<file path="src/rtl/pipe_pkg.sv">
// Shared pipeline definitions: control bundle layout and the bubble encoding.
package pipe_pkg;
  localparam int CTRL_W = 16;
  localparam int DATA_W = 32;

  // Control field offsets (LSB of each field)
  localparam int RF_WE   = 0;
  localparam int RAM_WE  = 1;
  localparam int RF_WSEL = 2;   // 2 bits
  localparam int BR_OP   = 4;   // 3 bits
  localparam int ALU_OP  = 7;   // 4 bits
  localparam int IS_LOAD = 11;

  localparam logic [2:0] BR_NONE = 3'b111;
  localparam logic [CTRL_W-1:0] CTRL_NOP = CTRL_W'({BR_NONE, 4'b0000});
endpackage

</file>
<file path="src/rtl/sat_counter.sv">
// Up-counter that sticks at all-ones; synchronous clear beats increment.
module sat_counter #(
  parameter int W = 16
) (
  input  logic         cpu_clk,
  input  logic         cpu_rst,
  input  logic         inc,
  input  logic         clr,
  output logic [W-1:0] count
);
  always_ff @(posedge cpu_clk or posedge cpu_rst) begin
    if (cpu_rst)                 count <= '0;
    else if (clr)                count <= '0;
    else if (inc && count != '1) count <= count + 1'b1;
  end
endmodule

</file>
<file path="src/rtl/pipe_stage_reg.sv">
// Generic inter-stage pipeline register with valid bit, stall, flush, bubble
// insertion, late-forward capture on operand lanes and stall/bubble counters.
module pipe_stage_reg #(
  parameter int                CTRL_W   = pipe_pkg::CTRL_W,
  parameter logic [CTRL_W-1:0] CTRL_NOP = CTRL_W'(pipe_pkg::CTRL_NOP),
  parameter int                PAY_W    = 64,
  parameter int                DATA_W   = pipe_pkg::DATA_W,
  parameter int                N_OPND   = 3,
  parameter int                CNT_W    = 16
) (
  input  logic                     cpu_clk,
  input  logic                     cpu_rst,
  input  logic                     stall,
  input  logic                     flush,
  input  logic                     nop,
  input  logic                     valid_in,
  input  logic [CTRL_W-1:0]        ctrl_in,
  input  logic [PAY_W-1:0]         pay_in,
  input  logic [N_OPND*DATA_W-1:0] opnd_in,
  input  logic [N_OPND-1:0]        fwd_en,
  input  logic [N_OPND*DATA_W-1:0] fwd_data,
  input  logic                     cnt_clr,
  output logic                     valid_out,
  output logic [CTRL_W-1:0]        ctrl_out,
  output logic [PAY_W-1:0]         pay_out,
  output logic [N_OPND*DATA_W-1:0] opnd_out,
  output logic [CNT_W-1:0]         stall_cnt,
  output logic [CNT_W-1:0]         bubble_cnt
);
  import pipe_pkg::*;

  logic stall_inc, bubble_inc;

  // Flush overrides stall; nop only counts when the register actually advances.
  assign stall_inc  = stall & ~flush;
  assign bubble_inc = flush | (nop & ~stall);

  always_ff @(posedge cpu_clk or posedge cpu_rst) begin
    if (cpu_rst) begin
      valid_out <= 1'b0;
      ctrl_out  <= CTRL_NOP;
      pay_out   <= '0;
    end else if (flush) begin
      valid_out <= 1'b0;
      ctrl_out  <= CTRL_NOP;
      pay_out   <= pay_in;
    end else if (!stall) begin
      valid_out <= valid_in & ~nop;
      ctrl_out  <= nop ? CTRL_NOP : ctrl_in;
      pay_out   <= pay_in;
    end
  end

  for (genvar i = 0; i < N_OPND; i++) begin : g_lane
    logic [DATA_W-1:0] fwd_lane, sel_lane, lane_q;

    assign fwd_lane = fwd_data[i*DATA_W +: DATA_W];
    assign sel_lane = fwd_en[i] ? fwd_lane : opnd_in[i*DATA_W +: DATA_W];

    // While stalled a lane still picks up a late-arriving forward value.
    always_ff @(posedge cpu_clk or posedge cpu_rst) begin
      if (cpu_rst)        lane_q <= '0;
      else if (flush)     lane_q <= sel_lane;
      else if (!stall)    lane_q <= sel_lane;
      else if (fwd_en[i]) lane_q <= fwd_lane;
    end

    assign opnd_out[i*DATA_W +: DATA_W] = lane_q;
  end

  sat_counter #(.W(CNT_W)) u_stall_cnt (
    .cpu_clk (cpu_clk),
    .cpu_rst (cpu_rst),
    .inc     (stall_inc),
    .clr     (cnt_clr),
    .count   (stall_cnt)
  );

  sat_counter #(.W(CNT_W)) u_bubble_cnt (
    .cpu_clk (cpu_clk),
    .cpu_rst (cpu_rst),
    .inc     (bubble_inc),
    .clr     (cnt_clr),
    .count   (bubble_cnt)
  );
endmodule

</file>
<file path="config.mk">
export PLATFORM = ihp-sg13g2
export DESIGN_NAME = pipe_stage_reg
export DESIGN_NICKNAME = d
export VERILOG_FILES = /design/src/rtl/pipe_pkg.sv /design/src/rtl/sat_counter.sv /design/src/rtl/pipe_stage_reg.sv
export SDC_FILE = /design/constraint.sdc
export NUM_CORES = 1
export LEC_CHECK = 0
export BUFFER_PORTS_ARGS = -buffer_cell sg13g2_buf_4
export CAP_MARGIN = 20
export CORE_UTILIZATION = 43
export CTS_CLUSTER_DIAMETER = 200
export DETAILED_ROUTE_END_ITERATION = 16
export PLACE_DENSITY = 0.79
export SYNTH_ARGS = -nofsm -noshare
export SYNTH_HDL_FRONTEND = slang
export SYNTH_SLANG_ARGS = --single-unit
</file>
<file path="constraint.sdc">
create_clock -name cpu_clk -period 3.77 [get_ports cpu_clk]
set_input_delay 0 -clock cpu_clk [delete_from_list [all_inputs] [get_ports cpu_clk]]
set_output_delay 0 -clock cpu_clk [all_outputs]
set_load 0.02 [all_outputs]
</file>
==> metrics.md, run 1 <==
| Metric | Value |
|---|---|
| Status | `complete, no violations` |
| Port Buffers | `490` |
| Crit path kind | `in2reg` |
| Leakage | `952 nW` |
| GRT overflow | `0` |
| IO Count | `491` |
| Initial Util | `43.4%` |
| Placed Cells | `1,289` |
| Hold Crit Depth | `3` |
| Vias in the first global route | `9,974` |
| RSZ-0062 raised after global routing | `false` |
| Clock buffer depth | `3` |
| Die W | `233 um` |
| Switch Pwr | `1.15 mW` |
| Largest net degree at the start of global routing | `9` |
| Metal3 WL | `29.2 mm` |
| Internal power | `4.96 mW` |
| Overall Global Routing Usage | `14.4%` |
| Metal2 wire length | `31.6 mm` |
| Drt wl/cell | `39.8 um` |
| CP Capture Type | `flop` |
| Drt via density | `6.16` |
| VDD IR max | `3380 uV` |
| Max_slew headroom | `78.9%` |
| Drt first pass iters | `4` |
| Core area | `38,900 um^2` |
| Slew Viols, Final | `0` |
| Clock network fraction of total power | `31.0%` |
| Worst-Skew Late Latency | `0.29 ns` |
| Synthesized area | `16,900 um^2` |
| # setup viols final | `0` |
| CTS tree | `built` |
| Detailed-route DRC error count | `0` |
| Tap cell count | `0` |
| Die ar. | `54,400 um^2` |
| Clock Tree Root | `buf_8` |
| Hold EP | `g_lane[0].lane_q[1]` |
| Fin util | `77.9%` |
| Cells after synthesis | `757` |
| H-tree lvl count | `2` |
| Rows | `52` |
| Fmax | `0.447 GHz` |
| Setup_tns | `0 ns` |
| Num CTS Buffers | `32` |
| Worst r2r src | `u_bubble_cnt.count[1]` |
| Initial antenna violation count | `0` |
| Tcrit/Tclk final | `59.4%` |
| CTS sink cnt | `209` |
| Global-route wire length before repair | `87.3 mm` |
| Synthesized Nets | `1,039` |
| Max cap viols | `0` |
| Yosys cell types | `26` |
| Final Total Pwr | `6.12 mW` |
| Layout cell share with drive strength beyond 1 | `33.1%` |
| Part of the power in combinational logic | `16.5%` |
| Final Skew | `0.00224 ns` |
| YS warnings | `1` |
| Reg clk slew, reported paths | `0.03 ns` |
| Post-layout min period | `2.24 ns` |
| Seq pwr share | `52.6%` |
| NumNets Final | `1,884` |
| Seq/Total Area, Yosys | `60.6%` |
| Seq cells post-synth | `209` |
| Die height | `233 um` |
| Slew @ Worst Pin | `0.528 ns` |
| DP HPWL | `39.6 mm` |
| Worst hold path type | `in2reg` |
| Fin cells | `1,603` |
| Antenna Cells | `0` |
| Metal4 routed WL | `2.99 mm` |
| Reg-to-reg endpoint | `u_bubble_cnt.count[11]` |
| Hold path start | `opnd_in[1]` |
| Critical Path AT | `2.42 ns` |
| CP Launch Type | `primary input` |
| PD cells | `202 nW/um^2` |
| Synthesis-to-finish area growth | `79.3%` |
| Worst EP required | `3.95 ns` |
| Sw Share | `18.9%` |
| Aggregate routed wire length | `63.8 mm` |
| Maximum fanout along the worst path | `8` |
| Syn_area_per_cell | `22.3 um^2` |
| Placer congestion estimate | `0.648` |
| Max-fanout violation count | `0` |
| Antenna Nets Post-Route | `0` |
| Final hold violations | `0` |
| R2R depth | `5` |
| Vias | `9,868` |
| DRT iter0 DRCs | `826` |
| Post-CTS setup buffers | `0` |
| R2R Setup Slk | `2.25 ns` |
area by class of cell:
type                    count  area, um^2
repair buffers            859       12300
flip-flops and latches    209       10200
fillers                  1194        8600
multi-input cells         474        6130
clock buffers              34        1430
inverters                  26         142
clock inverters             1        5.44
power groups by stage:
stage	Sequential [mW]	Clock (mW)	Combinational, mW
detailed placement	3.22	0	0.723
global route	3.22	1.97	1.05
finish	3.21	1.89	1.01
floorplan	3.33	0	0.214
global placement	3.22	0	0.713
CTS	3.20	1.85	0.944
what timing repair did:
action                                 4_1_cts  5_1_grt
resized for setup                            0        0
endpoints found under the hold margin      183       12
hold buffers                               266       13
synth_stat cells:
master / number / area (um^2)
a21oi_1: 43 / 390
a22oi_1: 14 / 152
and2_1: 41 / 372
and3_1: 4 / 50.8
and4_1: 2 / 29.0
buf_1: 38 / 276
buf_2: 8 / 72.6
buf_4: 2 / 29.0
dfrbpq_1: 209 / 10200
inv_1: 26 / 142
mux2_1: 190 / 3450
nand2_1: 44 / 319
nand2b_1: 2 / 18.1
nand3_1: 9 / 81.6
nand4_1: 7 / 76.2
nor2_1: 26 / 189
nor2b_1: 6 / 54.4
nor3_1: 15 / 136
nor3_2: 1 / 16.3
nor4_1: 6 / 65.3
nor4_2: 5 / 109
o21ai_1: 42 / 381
or2_1: 1 / 9.07
or3_1: 1 / 12.7
xnor2_1: 9 / 131
xor2_1: 6 / 87.1
sequential cells by signal (all words and copies together) (netlist names):
signal	cells
u_bubble_cnt.count	16
valid_out	1
g_lane.lane_q	96
u_stall_cnt.count	16
pay_out	64
ctrl_out	16
per-stage QoR:
step	cell area, um^2	worst slack, ns	hold slack (ns)
2_1_floorplan	16900	0.0214	0.0813
5_1_grt	30300	1.41	0.00216
4_1_cts	30100	1.60	-0.102
6_report	30300	1.53	0.0134
3_5_place_dp	24300	2.03	0.157
3_3_place_gp	24300	2.10	0.155
worst max path at each step:
stage                  from                   end  slack, ns  cells after the start
global placement      flush  g_lane[1].lane_q[21]       2.10                      8
detailed placement    flush  g_lane[1].lane_q[24]       2.03                      8
CTS                   flush  g_lane[1].lane_q[24]       1.60                     10
floorplan           cpu_rst           ctrl_out[0]       0.02                      1
finish                flush  g_lane[2].lane_q[19]       1.53                     11
global route          flush  g_lane[2].lane_q[19]       1.41                     11
cells in the final DEF, fill, tap and decap left out:
cell type      synthesis  final
nand2_1               44     44
a22oi_1               14     14
and2_1                41     41
nand2b_1               2      2
or3_1                  1      1
a21oi_1               43     43
buf_1                 38     90
xnor2_1                9      9
nor3_2                 1      1
dfrbpq_1             209    209
xor2_1                 6      6
dlygate4sd3_1          0    279
mux2_1               190    190
o21ai_1               42     42
inv_1                 26     27
buf_8                  0      5
buf_16                 0     29
nand4_1                7      7
nor2_1                26     26
and4_1                 2      2
and3_1                 4      4
buf_4                  2    490
nor4_2                 5      5
nor4_1                 6      6
nor3_1                15     15
or2_1                  1      1
nand3_1                9      9
nor2b_1                6      6
critical path: stages:
cell and delay, ns:
dlygate4sd3_1 0.35, buf_4 0.10, nand2b_1 0.22, buf_1 0.23, buf_1 0.24, buf_1 0.23, buf_1 0.19, buf_1 0.20
a21oi_1 0.13, o21ai_1 0.13, dlygate4sd3_1 0.40
cells by family after synthesis:
family	count (synthesis)	share of synthesized area, %
xor+xnor	15	1.29
flops	209	60.6
compound gates	99	5.47
buf+inv	74	3.07
simple gates	170	9.11
mux	190	20.4
metal layers:
metal | track usage, % | vias to the layer above | share of wire [%]
Metal5 | 0 | - | 0.024
Metal4 | 0.200 | 4 | 4.7
Metal1 | - | 4508 | -
Metal3 | 23.1 | 419 | 46
Metal2 | 35.7 | 4937 | 50
Power figures use the tool's default switching activity.
==> run 2: changes to the inputs <==
- CORE_UTILIZATION: 43 -> 48
- PLACE_DENSITY: 0.79 -> 0.83
- clock period: 3.77 -> 2.06 ns (I/O delays scaled with it)
==> metrics.md, run 2 (synthesis gave the netlist of run 1 again) <==
| Metric | Value |
|---|---|
| Status | `complete, no violations` |
| Max_slew headroom | `73.6% (-5.3 points)` |
| Final hold violations | `0 (unchanged)` |
| Critical Path AT | `2.15 ns (-0.27 ns)` |
| Worst EP required | `2.23 ns (-1.72 ns)` |
| Num CTS Buffers | `32 (unchanged)` |
| Maximum fanout along the worst path | `8 (unchanged)` |
| Most common cell after layout, fill and taps aside | `buf_4` |
| Aggregate routed wire length | `70.9 mm (+11%)` |
| Setup_tns | `0 ns (unchanged)` |
| R2R depth | `5 (unchanged)` |
| Tap cell count | `0 (unchanged)` |
| Post-layout min period | `1.98 ns` |
| Vias in the first global route | `10.6k (+6.4%)` |
| Leakage | `697 nW (-27%)` |
| Drt first pass iters | `5 (+1)` |
| Fillcell total | `783 (-34%)` |
| CP Capture Type | `flop` |
| Max-fanout violation count | `0 (unchanged)` |
| Largest Register | `g_lane.lane_q` |
| Overall Global Routing Usage | `17.8% (+3.4 points)` |
| Initial antenna violation count | `0 (unchanged)` |
| Register area | `10,200 um^2 (unchanged)` |
| Rows | `49 (-5.8%)` |
| CTS sink cnt | `209 (unchanged)` |
| # setup viols final | `0 (unchanged)` |
| Commonest non-fill, non-tap cells in the layout | `490 x buf_4, 277 x dlygate4sd3_1, 209 x dfrbpq_1` |
| Multi-input logic area | `6130 um^2 (unchanged)` |
| Worst-Skew Late Latency | `0.30 ns (about the same)` |
| Placer congestion estimate | `0.659 (+1.7%)` |
| VDD IR max | `5050 uV (+50%)` |
| Largest net degree at the start of global routing | `9 (unchanged)` |
| Synthesis-to-finish area growth | `79.9%` |
| DRT iter0 DRCs | `981 (+19%)` |
| NumNets Final | `1,899 (+0.80%)` |
| Layout cell share with drive strength beyond 1 | `33.1% (about the same)` |
| Initial Util | `48.7% (+5.3 points)` |
| Final Skew | `0.00348 ns (+0.00124 ns)` |
| H-tree lvl count | `2 (unchanged)` |
| PostCTS Resize Cnt | `0 (unchanged)` |
| Die height | `223 um (-4.5%)` |
| Antenna Nets Post-Route | `0 (unchanged)` |
| Max cap viols | `0 (unchanged)` |
| Biggest regs | `g_lane.lane_q x96, pay_out x64` |
| DP HPWL | `40.4 mm (+2.1%)` |
| Max reg flops | `96 (unchanged)` |
| Die W | `223 um (-4.5%)` |
| Clock buffer depth | `3 (unchanged)` |
| Die ar. | `49,500 um^2 (-8.9%)` |
| Post-CTS setup buffers | `0 (unchanged)` |
| Clock Tree Root | `buf_8` |
| Core area | `34,700 um^2 (-11%)` |
| Placed Cells | `1,306 (+1.3%)` |
| R2R Setup Slk | `0.42 ns (-1.83 ns)` |
| Reg clk slew, reported paths | `0.03 ns (about the same)` |
| Slew Viols, Final | `0 (unchanged)` |
| Drt via density | `6.46 (+5.0%)` |
| Vias | `10.5k (+6.0%)` |
| GRT overflow | `0 (unchanged)` |
| CTS tree | `built` |
| CP Launch Type | `primary input` |
| Worst hold path type | `in2reg` |
| Tcrit/Tclk final | `96.3%` |
| Hold Crit Depth | `3 (unchanged)` |
| Antenna Cells | `0 (unchanged)` |
| Fin cells | `1,618 (+0.94%)` |
| IO Count | `491 (unchanged)` |
| Port Buffers | `490 (unchanged)` |
| Global-route wire length before repair | `96.6 mm (+11%)` |
| Fin util | `87.6% (+9.7 points)` |
| Post-cts hold buffer count | `269 (+1.1%)` |
| Crit path kind | `in2reg` |
| Detailed-route DRC error count | `0 (unchanged)` |
| Fmax | `0.504 GHz` |
| Drt wl/cell | `43.8 um (+10%)` |
| PD cells | `371 nW/um^2 (+84%)` |
| Slew @ Worst Pin | `0.662 ns (+0.134 ns)` |
[run 2: power by group]
group	switching, mW	internal (mW)	total, mW
Sequential	0.159	5.74	5.90
Clock	1.28	2.21	3.49
Combinational	0.760	1.13	1.89
Total	2.19	9.08	11.3
[run 2: area by class of cell]
class	instances	share of cell area, %
Timing Repair Buffer	874	40.9
Sequential cell	209	33.7
Multi-Input combinational cell	474	20.2
Clock buffer	34	4.72
Inverter	26	0.472
Clock inverter	1	0.0179
[run 2: through the flow]
stage / hold WS (ns) / setup slack [ns] / instance area, um^2 / total power [mW]
2_1_floorplan: 0.0813 / 0.0556 / 16900 / 6.44
3_3_place_gp: 0.157 / 0.682 / 24400 / 7.20
4_1_cts: -0.0947 / 0.215 / 30200 / 11.0
6_report: 0.0122 / 0.0759 / 30400 / 11.3
3_5_place_dp: 0.162 / 0.594 / 24400 / 7.23
5_1_grt: 0.000221 / -0.00108 / 30400 / 11.5
[run 2: final timing paths]
check / start / endpoint
setup / recovery: flush / g_lane[1].lane_q[19]
hold / removal: opnd_in[44] / g_lane[1].lane_q[12]
setup reg to reg: u_bubble_cnt.count[1] / u_bubble_cnt.count[10]
hold reg to reg: u_stall_cnt.count[1] / u_stall_cnt.count[1]
max in group asynchronous: cpu_rst / g_lane[0].lane_q[18]
min in group asynchronous: cpu_rst / ctrl_out[15]
[run 2: per-layer routing]
metal   share of wire, %  wire length [um]  vias up  track usage (%)
Metal2                49             34800     5295             43.7
Metal4               6.8              4820       26             2.08
Metal5              0.33               233        -                0
Metal3                44             31100      599             27.3
Metal1                 -                 -     4540                -
[run 2: worst max-delay path, stage by stage]
cell and delay [ns]:
dlygate4sd3_1 0.35, buf_4 0.11, nand2b_1 0.23, buf_2 0.21
buf_1 0.20, buf_1 0.27, mux2_1 0.22, mux2_1 0.14
dlygate4sd3_1 0.42
==> run 3: changes to the inputs <==
- ABC_AREA: not set -> 1
==> metrics.md, run 3 <==
| Metric | Value |
|---|---|
| Status | `complete, no violations` |
| Max_slew headroom | `84.0% (+10 points)` |
| YS warnings | `1 (unchanged)` |
| Slowest-stage cell, CP | `dfrbpq_1` |
| Commonest non-fill, non-tap cells in the layout | `491 x buf_4, 333 x nand2_1, 281 x dlygate4sd3_1` |
| CP Capture Type | `flop` |
| Seq pwr share | `52.6% (+0.3 points)` |
| Aggregate routed wire length | `73.4 mm (+3.6%)` |
| Final Total Pwr | `11.2 mW (-0.25%)` |
| Initial Util | `48.8% (+0.084 points)` |
| Final hold violations | `0 (unchanged)` |
| IO Count | `491 (unchanged)` |
| Die ar. | `49,700 um^2 (+0.36%)` |
| VDD IR max | `11,100 uV (+120%)` |
| Crit-path max cell delay | `0.24 ns (-0.18 ns)` |
| Num CTS Buffers | `32 (unchanged)` |
| DRT iter0 DRCs | `1,117 (+14%)` |
| Dominant synthesized flop cell | `dfrbpq_1` |
| # setup viols final | `0 (unchanged)` |
| Drt wl/cell | `40.0 um (-8.8%)` |
| Seq/Total Area, Yosys | `60.4% (-0.26 points)` |
| Vias | `12.0k (+14%)` |
| Clock network fraction of total power | `31.3% (+0.4 points)` |
| Count leader, synth | `nand2_1` |
| Maximum fanout along the worst path | `6 (-2)` |
| Worst EP required | `2.24 ns (about the same)` |
| Worst hold path type | `in2reg` |
| Port Buffers | `490 (unchanged)` |
| Final Skew | `0.00655 ns (+0.00307 ns)` |
| Synth top area share | `60.4% (-0.26 points)` |
| Die height | `223 um (+0.18%)` |
| Drt via density | `6.51 (+0.70%)` |
| Synthesized area | `17,000 um^2 (+0.43%)` |
| Placed Cells | `1,516 (+16%)` |
| Crit path top cell by count | `nor3_2` |
| Crit path kind | `reg2reg` |
| Multiplexer area fraction after synthesis | `6.85% (-14 points)` |
| Detailed-route DRC error count | `0 (unchanged)` |
| CTS sink cnt | `209 (unchanged)` |
| CP Launch Type | `flop` |
| Core area | `34,800 um^2 (+0.26%)` |
| Part of the power in combinational logic | `16.2% (-0.5 points)` |
| Seq cells post-synth | `209 (unchanged)` |
| Cells after synthesis | `965 (+27%)` |
| Synthesized Nets | `1,247 (+20%)` |
| Initial antenna violation count | `0 (unchanged)` |
| Sw Share | `19.8% (+0.36 points)` |
| Most common cell after layout, fill and taps aside | `buf_4` |
| PD cells | `368 nW/um^2 (-0.92%)` |
| Dpl cell area | `24,500 um^2 (+0.39%)` |
| Setup_tns | `0 ns (unchanged)` |
| Critical path cell sequence | `inv_1 > nor3_2 > nand4_1 > buf_2 > nor3_2 > nand4_1 > nor3_2 > nand3_1 > buf_1 > buf_1 > nand2b_1 > nand2_1 > a21oi_1` |
| Rows | `49 (unchanged)` |
| Fmax | `0.505 GHz (+0.10%)` |
| Synth top cells by count | `333 x nand2_1, 209 x dfrbpq_1, 143 x nand3_1` |
| Tap cell count | `0 (unchanged)` |
| Global-route wire length before repair | `103 mm (+7.0%)` |
| Slew @ Worst Pin | `0.401 ns (-0.260 ns)` |
| Biggest regs | `g_lane.lane_q x96, pay_out x64` |
| Largest net degree at the start of global routing | `9 (unchanged)` |
| GRT Metal3 Usage | `27.7% (+0.38 points)` |
| Global Route Metal2 Usage | `47.7% (+3.9 points)` |
| Die W | `223 um (+0.18%)` |
| Final hold slack | `0.0509 ns (+0.0386 ns)` |
| Layout cell share with drive strength beyond 1 | `29.9% (-3.1 points)` |
| Syn_area_per_cell | `17.6 um^2 (-21%)` |
| XOR/XNOR Fraction of Synth Area | `0.599% (-0.69 points)` |
| Synth area leader | `dfrbpq_1` |
| Drt first pass iters | `5 (unchanged)` |
| Post-layout min period | `1.98 ns (-0.00208 ns)` |
| Worst-Skew Late Latency | `0.31 ns (about the same)` |
| Fin util | `87.9% (+0.37 points)` |
| Clock Tree Root | `buf_8` |
| H-tree lvl count | `2 (unchanged)` |
| Design Area, Final | `30,600 um^2 (+0.68%)` |
| Post-synthesis compound-gate area fraction | `1.60% (-3.9 points)` |
| Simple-Gate Fraction of Synth Area | `26.6% (+17 points)` |
| Gr busiest metal | `Metal2` |
| Max cap viols | `0 (unchanged)` |
| Yosys cell types | `23 (-12%)` |
| Max-fanout violation count | `0 (unchanged)` |
| CTS tree | `built` |
| Switch Pwr | `2.23 mW (+1.6%)` |
| Slew Viols, Final | `0 (unchanged)` |
| DP HPWL | `42.0 mm (+4.0%)` |
| Critical Path AT | `2.16 ns (about the same)` |
| Tcrit/Tclk final | `96.2% (-0.10 points)` |
| Overall Global Routing Usage | `19.1% (+1.2 points)` |
| Combinational family with the most area after synthesis | `simple AND/OR/NAND/NOR gates` |
| Max reg flops | `96 (unchanged)` |
| Largest Register | `g_lane.lane_q` |
| Reg clk slew, reported paths | `0.03 ns (about the same)` |
| Worst setup margin | `0.0780 ns (+0.00208 ns)` |
| Leakage | `688 nW (-1.4%)` |
| Internal power | `9.02 mW (-0.70%)` |
| Vias in the first global route | `11.7k (+10%)` |
| Synthesis-to-finish area growth | `80.3%` |
| NumNets Final | `2,118 (+12%)` |
| Placer congestion estimate | `0.636 (-3.5%)` |
| Post-Place Setup Slack | `0.217 ns (-0.377 ns)` |
| Metal4 Usage GRT | `3.17% (+1.1 points)` |
| Fin cells | `1,837 (+14%)` |
| GRT overflow | `0 (unchanged)` |
| Antenna Nets Post-Route | `0 (unchanged)` |
| Antenna Cells | `0 (unchanged)` |
| Clock buffer depth | `3 (unchanged)` |
| Area contributors post-synth | `dfrbpq_1 60%, nand2_1 14%, nand3_1 7.7%` |
[run 3: cell count changes after synthesis, moves of 7 or more]
cell	before	now
nand2_1	44	333
nand3_1	9	143
mux2_1	190	64
and2_1	41	4
a21oi_1	43	10
o21ai_1	42	20
inv_1	26	44
a22oi_1	14	0
nand4_1	7	20
buf_1	38	49
nor3_1	15	6
buf_2	8	1
[run 3: worst max-delay path: cells and delay by family (launching register included)]
family | cells | cell delay [ns]
buffers and inverters | 4 | 0.49
flip-flops | 1 | 0.24
AND/OR/NAND/NOR | 8 | 1.06
AO/OA/AOI/OAI | 1 | 0.06
[run 3: timing repair]
item / in CTS / in global routing
resized for setup: 0 / 4
hold buffers: 281 / 0
setup buffers: 0 / 5
setup endpoints to repair: 0 / 25
endpoints found under the hold margin: 184 / 0
[run 3: final cells by class]
type	count	area (um^2)
Clock buffer	34	1430
Inverter	44	241
Fill cell	801	4190
Clock inverter	1	5.44
Timing Repair Buffer	891	12600
Sequential cell	209	10200
Multi-Input combinational cell	658	6040
[run 3: kinds of logic (layout without fill, tap and decap cells)]
family          after synthesis  count (layout)
flops                       209             209
simple gates                557             557
xor+xnor                      7               7
mux                          64              64
buf+inv                      98             970
compound gates               30              30
[run 3: path summary, 6_finish.rpt]
path                                          to                   from  slack (ns)  cells after the start
setup / recovery           u_bubble_cnt.count[5]  u_bubble_cnt.count[2]        0.08                     13
hold / removal                      ctrl_out[14]                    nop        0.05                      4
setup reg to reg           u_bubble_cnt.count[5]  u_bubble_cnt.count[2]        0.08                     13
hold reg to reg                      ctrl_out[9]            ctrl_out[9]        0.30                      2
max in group asynchronous    g_lane[0].lane_q[9]                cpu_rst        0.75                      6
min in group asynchronous   g_lane[1].lane_q[10]                cpu_rst        0.40                      3
[run 3: power by group through the flow]
stage               clock network [mW]  registers (mW)  logic [mW]
floorplan                            0            6.07       0.311
global placement                     0            5.90        1.25
detailed placement                   0            5.91        1.27
CTS                               3.40            5.87        1.69
global route                      3.62            5.93        1.89
finish                            3.52            5.91        1.82
[run 3: per-layer routing]
| layer | part of all wire [%] | wire length, um | vias to the layer above |
|---|---|---|---|
| Metal1 | - | - | 5082 |
| Metal2 | 47 | 34800 | 5897 |
| Metal3 | 42 | 30900 | 959 |
| Metal4 | 10 | 7610 | 21 |
| Metal5 | 0.21 | 153 | - |
